===== src/rtl/pipe_skid_reg.sv =====
// -----------------------------------------------------------------------------
// pipe_skid_reg
//
// Reusable pipeline stage register with a valid/ready handshake and a
// one-entry skid buffer. It replaces a fixed inter-stage latch (ID/EX, EX/MEM,
// MEM/WB) and adds back-pressure, a whole-stage flush, and a per-entry control
// squash that turns the presented entry into a bubble while it keeps its
// payload.
//
// Storage is a main register, which drives the outputs, and a skid register
// that absorbs the single entry still in flight when downstream stalls.
// Every output comes straight from a flop, so there is no combinational path
// from any input to any output. In particular, in_ready does not follow
// out_ready within the same cycle.
//
// Parameters
//   DATA_W       payload width
//   CTRL_W       control-word width
//   CTRL_BUBBLE  control value shown for an empty or squashed slot
//
// Ports
//   clk        in   rising-edge clock
//   rst_n      in   asynchronous active-low reset
//   flush      in   synchronous; discards every held entry
//   squash     in   synchronous; bubbles the presented entry's control word
//   in_valid   in   upstream entry valid
//   in_ready   out  block can accept (registered)
//   in_data    in   upstream payload
//   in_ctrl    in   upstream control word
//   out_valid  out  entry presented downstream (registered)
//   out_ready  in   downstream accepts
//   out_data   out  presented payload (registered)
//   out_ctrl   out  presented control word (registered)
//   occupancy  out  number of held entries, 0..2 (registered)
// -----------------------------------------------------------------------------
module pipe_skid_reg #(
    parameter int                DATA_W      = 128,
    parameter int                CTRL_W      = 16,
    parameter logic [CTRL_W-1:0] CTRL_BUBBLE = {CTRL_W{1'b0}}
) (
    input  logic              clk,
    input  logic              rst_n,
    input  logic              flush,
    input  logic              squash,
    input  logic              in_valid,
    output logic              in_ready,
    input  logic [DATA_W-1:0] in_data,
    input  logic [CTRL_W-1:0] in_ctrl,
    output logic              out_valid,
    input  logic              out_ready,
    output logic [DATA_W-1:0] out_data,
    output logic [CTRL_W-1:0] out_ctrl,
    output logic [1:0]        occupancy
);

    // Occupancy-encoded states. The encoding equals the entry count, so the
    // occupancy flop loads the same value as the state register.
    typedef enum logic [1:0] {
        ST_EMPTY = 2'd0,  // nothing held
        ST_ONE   = 2'd1,  // main valid
        ST_FULL  = 2'd2   // main and skid valid
    } state_e;

    // What the main register loads on the coming edge.
    typedef enum logic [1:0] {
        MAIN_HOLD   = 2'd0,  // keep data and control
        MAIN_IN     = 2'd1,  // take the upstream entry
        MAIN_SKID   = 2'd2,  // promote the skid entry
        MAIN_BUBBLE = 2'd3   // control to CTRL_BUBBLE, data kept
    } main_op_e;

    state_e            state_q;
    state_e            state_d;
    main_op_e          main_op;
    logic              skid_load;

    logic [DATA_W-1:0] main_data_q;
    logic [CTRL_W-1:0] main_ctrl_q;
    logic [DATA_W-1:0] skid_data_q;
    logic [CTRL_W-1:0] skid_ctrl_q;
    logic              out_valid_q;
    logic              in_ready_q;
    logic [1:0]        occupancy_q;

    logic              accept;
    logic              pop;

    // The handshake uses only registered qualifiers, so upstream and
    // downstream timing stay decoupled.
    assign accept = in_valid & in_ready_q;
    assign pop    = out_valid_q & out_ready;

    // -------------------------------------------------------------------------
    // Next-state and datapath steering
    // -------------------------------------------------------------------------
    // NOTE: every signal assigned here gets a default on entry, so no path
    // leaves a value unassigned and no latch is inferred.
    always_comb begin
        state_d   = state_q;
        main_op   = MAIN_HOLD;
        skid_load = 1'b0;

        if (flush) begin
            // A flush overrides everything. A same-cycle accept is dropped,
            // and a same-cycle pop has already been seen downstream.
            state_d = ST_EMPTY;
            main_op = MAIN_BUBBLE;
        end else begin
            unique case (state_q)
                ST_EMPTY: begin
                    // out_valid is 0 here, so neither pop nor squash applies.
                    if (accept) begin
                        main_op = MAIN_IN;
                        state_d = ST_ONE;
                    end
                end

                ST_ONE: begin
                    if (accept && pop) begin
                        // Pass-through at full rate. The new entry replaces
                        // the leaving one, and a squash on the leaving entry
                        // is moot.
                        main_op = MAIN_IN;
                    end else if (accept) begin
                        // Downstream stalled with one entry in flight. Park
                        // the new entry in the skid register. A squash here
                        // still applies to the presented main entry.
                        skid_load = 1'b1;
                        state_d   = ST_FULL;
                        if (squash) begin
                            main_op = MAIN_BUBBLE;
                        end
                    end else if (pop) begin
                        state_d = ST_EMPTY;
                        main_op = MAIN_BUBBLE;
                    end else if (squash) begin
                        main_op = MAIN_BUBBLE;
                    end
                end

                ST_FULL: begin
                    // in_ready is 0 in FULL, so accept cannot occur here.
                    if (pop) begin
                        main_op = MAIN_SKID;
                        state_d = ST_ONE;
                    end else if (squash) begin
                        main_op = MAIN_BUBBLE;
                    end
                end

                default: begin
                    // Unused encoding: recover to a clean empty stage.
                    state_d = ST_EMPTY;
                    main_op = MAIN_BUBBLE;
                end
            endcase
        end
    end

    // -------------------------------------------------------------------------
    // State and registered handshake/status outputs
    // -------------------------------------------------------------------------
    // NOTE: sequential state uses non-blocking assignments so that every flop
    // samples values from before the edge, whatever order the blocks run in.
    always_ff @(posedge clk or negedge rst_n) begin
        if (!rst_n) begin
            state_q     <= ST_EMPTY;
            out_valid_q <= 1'b0;
            in_ready_q  <= 1'b1;
            occupancy_q <= 2'd0;
        end else begin
            state_q     <= state_d;
            out_valid_q <= (state_d != ST_EMPTY);
            in_ready_q  <= (state_d != ST_FULL);
            occupancy_q <= state_d;
        end
    end

    // -------------------------------------------------------------------------
    // Main register (drives the outputs)
    // -------------------------------------------------------------------------
    // NOTE: the wide payload registers are reset on purpose. A defined zero on
    // out_data and in the skid register after reset is part of the block's
    // contract, so downstream never sees X payloads on bubbles.
    always_ff @(posedge clk or negedge rst_n) begin
        if (!rst_n) begin
            main_data_q <= '0;
            main_ctrl_q <= CTRL_BUBBLE;
        end else begin
            unique case (main_op)
                MAIN_IN: begin
                    main_data_q <= in_data;
                    main_ctrl_q <= in_ctrl;
                end
                MAIN_SKID: begin
                    main_data_q <= skid_data_q;
                    main_ctrl_q <= skid_ctrl_q;
                end
                MAIN_BUBBLE: begin
                    // The payload is kept, and only the control word is
                    // neutralised.
                    main_ctrl_q <= CTRL_BUBBLE;
                end
                default: begin
                    // MAIN_HOLD: keep the current contents.
                end
            endcase
        end
    end

    // -------------------------------------------------------------------------
    // Skid register
    // -------------------------------------------------------------------------
    // A flush does not clear it. Leaving the FULL state makes its contents
    // dead, and they are overwritten before they are used again.
    always_ff @(posedge clk or negedge rst_n) begin
        if (!rst_n) begin
            skid_data_q <= '0;
            skid_ctrl_q <= '0;
        end else if (skid_load) begin
            skid_data_q <= in_data;
            skid_ctrl_q <= in_ctrl;
        end
    end

    assign in_ready  = in_ready_q;
    assign out_valid = out_valid_q;
    assign out_data  = main_data_q;
    assign out_ctrl  = main_ctrl_q;
    assign occupancy = occupancy_q;

    // -------------------------------------------------------------------------
    // Structural invariants
    // -------------------------------------------------------------------------
    a_occ_range : assert property (@(posedge clk) disable iff (!rst_n)
        occupancy_q != 2'd3);

    a_valid_matches_state : assert property (@(posedge clk) disable iff (!rst_n)
        out_valid_q == (state_q != ST_EMPTY));

    a_ready_matches_state : assert property (@(posedge clk) disable iff (!rst_n)
        in_ready_q == (state_q != ST_FULL));

    a_empty_is_bubble : assert property (@(posedge clk) disable iff (!rst_n)
        !out_valid_q |-> (main_ctrl_q == CTRL_BUBBLE));

endmodule

===== config.mk =====
export PLATFORM = ihp-sg13g2
export DESIGN_NAME = pipe_skid_reg
export DESIGN_NICKNAME = d
export VERILOG_FILES = /design/src/rtl/pipe_skid_reg.sv
export SDC_FILE = /design/constraint.sdc
export NUM_CORES = 1
export LEC_CHECK = 0
export ABC_AREA = 1
export BUFFER_PORTS_ARGS = -buffer_cell sg13g2_buf_2
export CAP_MARGIN = 15
export CORE_ASPECT_RATIO = 1.2
export CORE_MARGIN = 17
export CORE_UTILIZATION = 57
export CTS_BUF_LIST = sg13g2_buf_4 sg13g2_buf_8
export DETAILED_ROUTE_END_ITERATION = 12
export PLACE_DENSITY = 0.84
export SLEW_MARGIN = 20
export SYNTH_ARGS = -nofsm -noshare
export SYNTH_HDL_FRONTEND = slang
export SYNTH_SLANG_ARGS = --single-unit

===== constraint.sdc =====
create_clock -name clk -period 1.35 [get_ports clk]
set_input_delay 0 -clock clk [delete_from_list [all_inputs] [get_ports clk]]
set_output_delay 0 -clock clk [all_outputs]
set_load 0.02 [all_outputs]

# Word-level counts from Yosys, hierarchy flattened
# Index checks and enable logic that the tools add are counted.
[word_totals]
ff_bits = 292
latch_bits = 0
ram_bits = 0
mem_bits_ro = 0
input_bits = 150
elab_cells = 41
mem_count = 0
[op_classes]
add_sub_neg = 0
multipliers = 0
div_mod_pow = 0
n_lt_le_gt_ge = 0
eq_ne = 6
n_shift = 0
muxes = 21
bitwise_logic = 2
n_reduce_logical = 5
[ops]
columns = ["cell", "n"]
rows = [
  ["$pmux W128 S2", 1],
  ["$pmux W16 S3", 1],
  ["$mux W2", 12],
  ["$pmux W2 S3", 2],
  ["$eq A2 B2 Y1 const B", 3],
  ["$mux W1", 5],
  ["$eq A2 B1 Y1 const B", 2],
  ["$reduce_bool A2 Y1", 2],
  ["$reduce_bool A3 Y1", 1],
  ["$and A1 B1 Y1", 2],
  ["$logic_not A2 Y1", 1],
  ["$ne A2 B2 Y1 const B", 1],
  ["$logic_and A1 B1 Y1", 1],
]

# Depth between registers and ports, before layout
# Gate-level depths: netlist (run 1).
[logic_depth]
depth_word = 8
mapped_depth = 14
depth_no_buf = 11

# Least setup slack after synthesis (run 1)
# Ideal clock, no wire load.
[synth_timing]
path_kind = "register to register"
start = "register occupancy[0] (netlist name)"
end = "register main_data_q[64] (netlist: out_data[64])"
setup_time_ns = 0.118
arrival_ns = 1.169
setup_slack_ns = 0.063
path_stages_with_launch = 13
path_buffers = 4
period_less_slack_ns = 1.287
cell_sequence = "dfrbpq_1 > inv_1 > nor3_1 > nor2_2 > nor2_1 > buf_4 > nand2b_2 > buf_8 > nand2_2 > buf_8 > buf_8 > nand2_2 > nand2_2"
[synth_lines]
columns = ["element", "line_no", "text"]
rows = [
  ["end signal, assigned", "192", "main_data_q <= in_data;"],
  ["end signal, assigned", "196", "main_data_q <= skid_data_q;"],
  ["end, declared", "77", "logic [DATA_W-1:0] main_data_q;"],
]

# Worst setup path in the final report (run 1)
[layout_timing]
start = "register out_valid_q (netlist: out_valid)"
end = "register main_data_q[16] (netlist: out_data[16])"
[layout_between]
elab_chain_len = 8
elab_cells_between_ends = 12
classes_between = "eq/ne: 2; mux: 7; bitwise: 1; reduce/logical: 2"
[layout_rtl]
columns = ["element", "line_no", "text"]
rows = [
  ["start, declared", "81", "logic out_valid_q;"],
  ["start signal, assigned", "173", "out_valid_q <= (state_d != ST_EMPTY);"],
  ["$and A1 B1 Y1 *", "91", "assign pop = out_valid_q & out_ready;"],
  ["$mux W2", "133", "end else if (pop) begin"],
  ["$mux W2", "124", "end else if (accept) begin"],
  ["$mux W2", "119", "if (accept && pop) begin"],
  ["$pmux W2 S3 *", "109", "unique case (state_q)"],
  ["$mux W2 *", "103", "if (flush) begin"],
  ["$eq A2 B2 Y1 / $eq A2 B1 Y1 (equally long branches)", "190", "unique case (main_op)"],
  ["$pmux W128 S2 / $reduce_bool A2 Y1 (equally long branches)", "-", ""],
]
# Every way passes the cells marked *; elsewhere a longest branch is shown, timed or not.
# A chain may end at the register's enable or synchronous reset.

==> results of run 1 <==
[power by group through the flow]
stage / Sequential (W) / Combinational [W] / Clock, W
6_report: 0.0179 / 0.00814 / 0.00502
5_1_grt: 0.0181 / 0.00859 / 0.00528
4_1_cts: 0.0176 / 0.00675 / 0.00481
3_5_place_dp: 0.0177 / 0.00608 / 0
3_3_place_gp: 0.0176 / 0.00588 / 0
2_1_floorplan: 0.0181 / 0.00297 / 0
[cells in the final DEF, fill, tap and decap left out, drive strengths merged]
master       count
nand2          524
nand3          276
nand3b           1
xnor2            1
buf            637
dfrbpq         292
o21ai           17
nor2            24
nand2b           3
nor3             1
inv             12
a21oi           18
dlygate4sd3    146
mux2           144
[per-layer routing]
layer   vias up  GRT usage  wire (um)
Metal1     6319          -          -
Metal2     6960      0.369      39400
Metal3     1039      0.190      28200
Metal4       11     0.0162       8400
Metal5        -          0         51
[what timing repair did]
item / in CTS / in global routing
gates cloned: 0 / 0
hold buffers: 146 / 0
setup buffers: 14 / 16
gates resized for setup: 111 / 338
hold endpoints to repair: 293 / 0
pin swaps: 9 / 51
setup endpoints to repair: 142 / 144
[layout make-up]
| type | instances | area share |
|---|---|---|
| sequential | 292 | 0.397 |
| timing repair buffer | 734 | 0.279 |
| clock inverter | 1 | 0.000302 |
| clock buffer | 49 | 0.0320 |
| multi-input combinational | 1009 | 0.290 |
| inverter | 11 | 0.00181 |
[path summary, 6_finish.rpt]
path,from,to,slack (ns),cells after the start
min reg2reg,out_data[95]$_DFFE_PN0P_,out_data[95]$_DFFE_PN0P_,0.30,2
max reg2reg,out_valid$_DFF_PN0_,out_data[16]$_DFFE_PN0P_,-0.12,12
min,out_ready,in_ready$_DFF_PN1_,0.20,6
min in group asynchronous,rst_n,skid_data_q[53]$_DFFE_PN0P_,0.39,2
max in group asynchronous,rst_n,out_data[32]$_DFFE_PN0P_,0.28,5
max,out_valid$_DFF_PN0_,out_data[16]$_DFFE_PN0P_,-0.12,12
[state kept, by name, indices dropped and copies added, names as in the netlist]
name,count
in_ready,1
occupancy,2
out_ctrl,16
out_data,128
out_valid,1
skid_ctrl_q,16
skid_data_q,128
[metrics by stage]
stage / total power (W) / setup slack [ns] / setup TNS, ns / cell area (um2)
after detailed placement: 0.0238 / -0.278 / -12.05 / 29500
after CTS: 0.0292 / -0.0219 / -0.523 / 33900
after floorplan: 0.0211 / 0.0626 / 0 / 25400
after global placement: 0.0235 / -0.0169 / -0.118 / 29500
final: 0.0310 / -0.120 / -3.33 / 36100
after global routing: 0.0320 / -0.175 / -13.73 / 36100
[worst min-delay path, stage by stage]
cell	delay [ns]
buf_2	0.08
nand2_2	0.09
inv_1	0.09
nor2_1	0.07
nand3_1	0.07
inv_1	0.05
[cell families (layout without fill, tap and decap cells)]
kind of cell              after synthesis  after routing  share of synthesized area
and+or+nand+nor                       829            829                      0.263
DFF                                   292            292                      0.563
muxes                                 144            144                      0.103
buffers and inverters                 122            795                     0.0586
AOI/OAI and AO/OA                      35             35                     0.0127
xor gates and xnor gates                1              1                   0.000571
==> metrics.cfg, run 1 <==
[finish]
seqCellArea_um2 = 14300
fin_util = 0.826
syn_to_final_growth_pct = 41.9
nets = 2244
fill_cells = 1238
layout.cells.non_filler = 2096
antenna_cells = 0
multi_input_area_um2 = 10500
drive_above_1_share = 0.391

[synth]
yosysWarningCount = 1
synth.largest_area_cell = dfrbpq_1
synth-seq-area-share = 0.563
ys_ff_latch = 292
synth_fp_nets = 1573
ys.flop_type = dfrbpq_1
synth_commonest_cells = 485 x nand2_1, 292 x dfrbpq_1, 276 x nand3_1
synth_area_leaders = dfrbpq_1 56%, nand2_1 14%, mux2_1 10%, nand3_1 9.8%, buf_8 2.7%
synth_cells = 1423
synth_area_um2 = 25400
synth_top_area_share = 0.563
synth_area_per_cell_um2 = 17.9
yosysMostFrequentCell = nand2_1
synth_cell_types = 21

[floorplanning]
initial_core_util = 0.583
rows = 60
die_w_um = 227
dieArea_um2 = 60200
pin_count = 298
core_area_um2 = 43700
die_y_um = 265
tap_cells = 0

[pwr]
p_sw_frac = 0.255
power.switching_w = 0.00792
p_per_area_nw_per_um2 = 860
peakVddDrop_v = 0.0158
cellInternalPower_w = 0.0231
share_comb_of_total_power = 0.262
p_clk_frac = 0.162
p_seq_frac = 0.576
p_leak_nw = 916

[worst_setup_path]
crit_family = simple AND/OR/NAND/NOR gates
worst_setup_path_end_kind = flip-flop
slowest_delay_ns = 0.22
cp.required_ns = 1.50
crit_type = reg -> reg
critPathSlowestCell = dfrbpq_1
cp_num_buf_inv = 5
critPathMaxFanout = 8
worstPathCellList = nand2_2 -> nor3_2 -> nor2_2 -> buf_2 -> nor2_2 -> nand2b_2 -> buf_2 -> buf_8 -> buf_16 -> buf_8 -> nand3_1 -> nand2_1
crit_arrival_ns = 1.62
worstSetupStartpointType = flip-flop

[clock_tree]
clk_path_buf_depth = 3
worstSkewPairLatency_ns = 0.29
clkSinkCount = 292
numCtsBuffers = 46
cts_tree = done
clk_pin_slew_ns = 0.04
h-tree-depth = 3
cts_root_buffer = buf_8

[global_route]
antenna_found_initial = 0
globalRoute.totalOverflow = 0
grt_pass1_wl_mm = 97.6
grt.total_usage = 0.138
grt_max_degree = 9
grt_pass1_vias = 13200

[drt]
remaining_drc_errors = 0
viasPerCell = 6.84
dr.pass1.iters = 6
wl_mm = 76.0
routedWlPerCell_um = 36.3
drt_iter0_drc = 1433
ant_nets = 0
vias = 14300

[sta]
fin_crit_ns = 1.47
fin_skew_ns = 0.0132
fmax_mhz = 680
whs_ns = 0.196
setup_ws_ns = -0.120
tightest_slew_ns = 0.256
fanout_violations = 0
setup_viol = 106
finalCritPeriodShare = 1.09
slew_headroom = 0.898
maxSlewViolCount = 0
rsz0062_at_grt = yes
finalHoldViolations = 0

[placed_design]
portBuffers = 297
placed_cells = 1871
gp_congestion = 0.546
post-dp-hpwl_mm = 43.1

[run_status]
outcome = complete, but fails checks
violations = setup timing

[run]
cap_viol_max_count = 0

[worst_hold_path]
hold_class = in -> reg

No activity file was read; power rests on OpenSTA's default activity.
==> run 2: changes to the inputs <==
--- a/config.mk
+++ b/config.mk
@@ -7,3 +7,2 @@
 export LEC_CHECK = 0
-export ABC_AREA = 1
 export BUFFER_PORTS_ARGS = -buffer_cell sg13g2_buf_2
@@ -12,6 +11,6 @@
 export CORE_MARGIN = 17
-export CORE_UTILIZATION = 57
+export CORE_UTILIZATION = 56
 export CTS_BUF_LIST = sg13g2_buf_4 sg13g2_buf_8
 export DETAILED_ROUTE_END_ITERATION = 12
-export PLACE_DENSITY = 0.84
+export PLACE_DENSITY = 0.83
 export SLEW_MARGIN = 20
--- a/constraint.sdc
+++ b/constraint.sdc
@@ -3,2 +3,2 @@
 set_output_delay 0 -clock clk [all_outputs]
-set_load 0.02 [all_outputs]
+set_load 0.1 [all_outputs]
==> run 2 against run 1 <==
The flow now finishes without violations. Highest routed layer is now Metal4. Die area down 3.4%. Count of clock-buffer cells in the layout unchanged. Critical path type unchanged. Worst hold slack worse by 0.15 ns. Synthesized cell count down 42%. Routed wire length down 33%. Combinational power up 16%. Clock power down 4.0%. Via count down 38%. First-iteration DRC count down 70%. Critical path depth down 4.
==> metrics.cfg, run 2 <==
[run_status]
outcome = completed

[drt]
vias = 8830  ; -38%
viasPerCell = 6.26  ; -8.4%
routedWlPerCell_um = 36.1  ; -0.58%
remaining_drc_errors = 0  ; unchanged
wl_mm = 50.9  ; -33%
drt_iter0_drc = 423  ; -70%
ant_nets = 0  ; unchanged
dr.pass1.iters = 4  ; -2

[worst_setup_path]
worstSetupStartpointType = flip-flop
crit_arrival_ns = 1.45  ; -0.17 ns
worst_setup_path_end_kind = flip-flop
crit_type = reg -> reg
crit_path_frequent_cell = mux2_1
critPathMaxFanout = 8  ; unchanged
cp.required_ns = 1.51  ; about the same
slowest_delay_ns = 0.24  ; +0.02 ns
worstPathCellList = nand2_2 -> nand2_1 -> nand3_1 -> buf_4 -> buf_8 -> buf_1 -> mux2_1 -> mux2_1
critPathSlowestCell = mux2_1

[global_route]
grt.total_usage = 0.113  ; -0.0250
antenna_found_initial = 0  ; unchanged
globalRoute.totalOverflow = 0  ; unchanged
grt_max_degree = 9  ; unchanged
grt_pass1_vias = 9662  ; -27%
grt_pass1_wl_mm = 76.2  ; -22%

[clock_tree]
clk_pin_slew_ns = 0.04  ; about the same
worstSkewPairLatency_ns = 0.29  ; about the same
clk_path_buf_depth = 3  ; unchanged
cts_root_buffer = buf_8
h-tree-depth = 3  ; unchanged
numCtsBuffers = 46  ; unchanged
cts_tree = done
clkSinkCount = 292  ; unchanged

[finish]
layout.cells.most_common_list = 417 x mux2_1, 327 x buf_2, 289 x dfrbpq_1, 146 x dlygate4sd3_1, 86 x buf_1
drive_above_1_share = 0.294  ; -0.0971
layout.cells.non_filler = 1410  ; -33%
nets = 1558  ; -31%
fill_cells = 1557  ; +26%
multi_input_area_um2 = 8190  ; -22%
antenna_cells = 0  ; unchanged
syn_to_final_growth_pct = 25.8
seqCellArea_um2 = 14300  ; about the same
final_common_cell = mux2_1

[sta]
fmax_mhz = 771  ; +13%
whs_ns = 0.0444  ; -0.151 ns
finalHoldViolations = 0  ; unchanged
slew_headroom = 0.892  ; -0.00539
fanout_violations = 0  ; unchanged
fin_skew_ns = 0.00844  ; -0.00476 ns
tightest_slew_ns = 0.270  ; +0.0135 ns
setup_tns_ns = 0  ; +3.33 ns
setup_viol = 0  ; -100%
maxSlewViolCount = 0  ; unchanged
fin_crit_ns = 1.30  ; -0.173 ns
finalCritPeriodShare = 0.960  ; -0.128

[synth]
yosysWarningCount = 1  ; unchanged
synth.largest_area_cell = dfrbpq_1
yosysMostFrequentCell = mux2_1
synth_area_um2 = 24000  ; -5.7%
synth_top_area_share = 0.596  ; +0.0337
synth-seq-area-share = 0.596  ; +0.0337
synth_commonest_cells = 417 x mux2_1, 292 x dfrbpq_1, 27 x buf_8
synth_cell_types = 23  ; +9.5%
synth_area_per_cell_um2 = 28.9  ; +62%
synth_cells = 829  ; -42%
ys_ff_latch = 292  ; unchanged
synth_fp_nets = 979  ; -38%
synth_area_leaders = dfrbpq_1 60%, mux2_1 32%, buf_8 2.7%, buf_16 2.6%, a21o_1 0.85%
ys.flop_type = dfrbpq_1

[worst_hold_path]
hold_class = in -> reg

[floorplanning]
initial_core_util = 0.570  ; -0.0123
tap_cells = 0  ; unchanged
rows = 59  ; -1.7%
die_w_um = 223  ; -1.7%
pin_count = 298  ; unchanged
core_area_um2 = 42100  ; -3.6%
dieArea_um2 = 58100  ; -3.4%
die_y_um = 261  ; -1.8%

[pwr]
peakVddDrop_v = 0.0143  ; -9.8%
p_leak_nw = 1050  ; +15%
p_per_area_nw_per_um2 = 1050  ; +22%

[placed_design]
post-dp-hpwl_mm = 34.6  ; -20%
portBuffers = 297  ; unchanged
gp_congestion = 0.567  ; +3.9%
placed_cells = 1213  ; -35%

[run]
cap_viol_max_count = 0  ; unchanged

-- run 2: cell type report --
type	count	area share
timing repair buffer	586	0.215
clock inverter	1	0.000361
sequential	292	0.474
clock buffer	49	0.0383
multi-input combinational	477	0.271
inverter	5	0.000902
-- run 2: where the power goes --
group	internal [W]	switching [W]
combinational	0.00336	0.00607
sequential	0.0161	0.00129
clock	0.00268	0.00214
-- run 2: final timing paths --
path	from	end	slack, ns	cells after the start
worst max register to register	out_valid$_DFF_PN0_	out_data[113]$_DFFE_PN0P_	0.05	8
max in group asynchronous	rst_n	skid_ctrl_q[13]$_DFFE_PN0P_	0.32	6
worst max-delay path	out_valid$_DFF_PN0_	out_data[113]$_DFFE_PN0P_	0.05	8
worst min-delay path	out_ready	in_ready$_DFF_PN1_	0.04	3
min in group asynchronous	rst_n	out_data[8]$_DFFE_PN0P_	0.40	2
worst min register to register	skid_data_q[117]$_DFFE_PN0P_	out_data[117]$_DFFE_PN0P_	0.31	1
-- run 2: metal layers --
layer	GRT usage	wire (um)
Metal5	0	0
Metal4	0.00439	1690
Metal3	0.170	21300
Metal2	0.290	27800
-- run 2: logic make-up after synthesis --
kind of cell | Yosys count | synth area share
multiplexers | 417 | 0.315
AND/OR/NAND/NOR | 34 | 0.0135
buffers and inverters | 60 | 0.0624
AO/OA/AOI/OAI | 26 | 0.0125
flip-flops | 292 | 0.596
-- run 2: worst max-delay path: cells and delay by family (launching register included) --
| family | cells | cell delay [ns] |
|---|---|---|
| flip-flops | 1 | 0.21 |
| AND/OR/NAND/NOR | 3 | 0.15 |
| multiplexers | 2 | 0.38 |
| buffers and inverters | 3 | 0.42 |
-- run 2: through the flow --
stage               power (W)   util  instance area, um2  setup WS (ns)
finish                 0.0317  0.717               30200         0.0537
CTS                    0.0315  0.717               30200         0.0297
detailed placement     0.0264  0.633               26600         0.0602
global route           0.0326  0.717               30200      -0.000948
floorplan              0.0244      -               24000         0.0965
global placement       0.0262  0.632               26600          0.102
-- run 2: what timing repair did --
action / 4_1_cts / 5_1_grt
hold buffers: 146 / 0
endpoints found under the hold margin: 237 / 0
setup endpoints to repair: 0 / 72
setup buffers: 0 / 1
resized for setup: 0 / 2
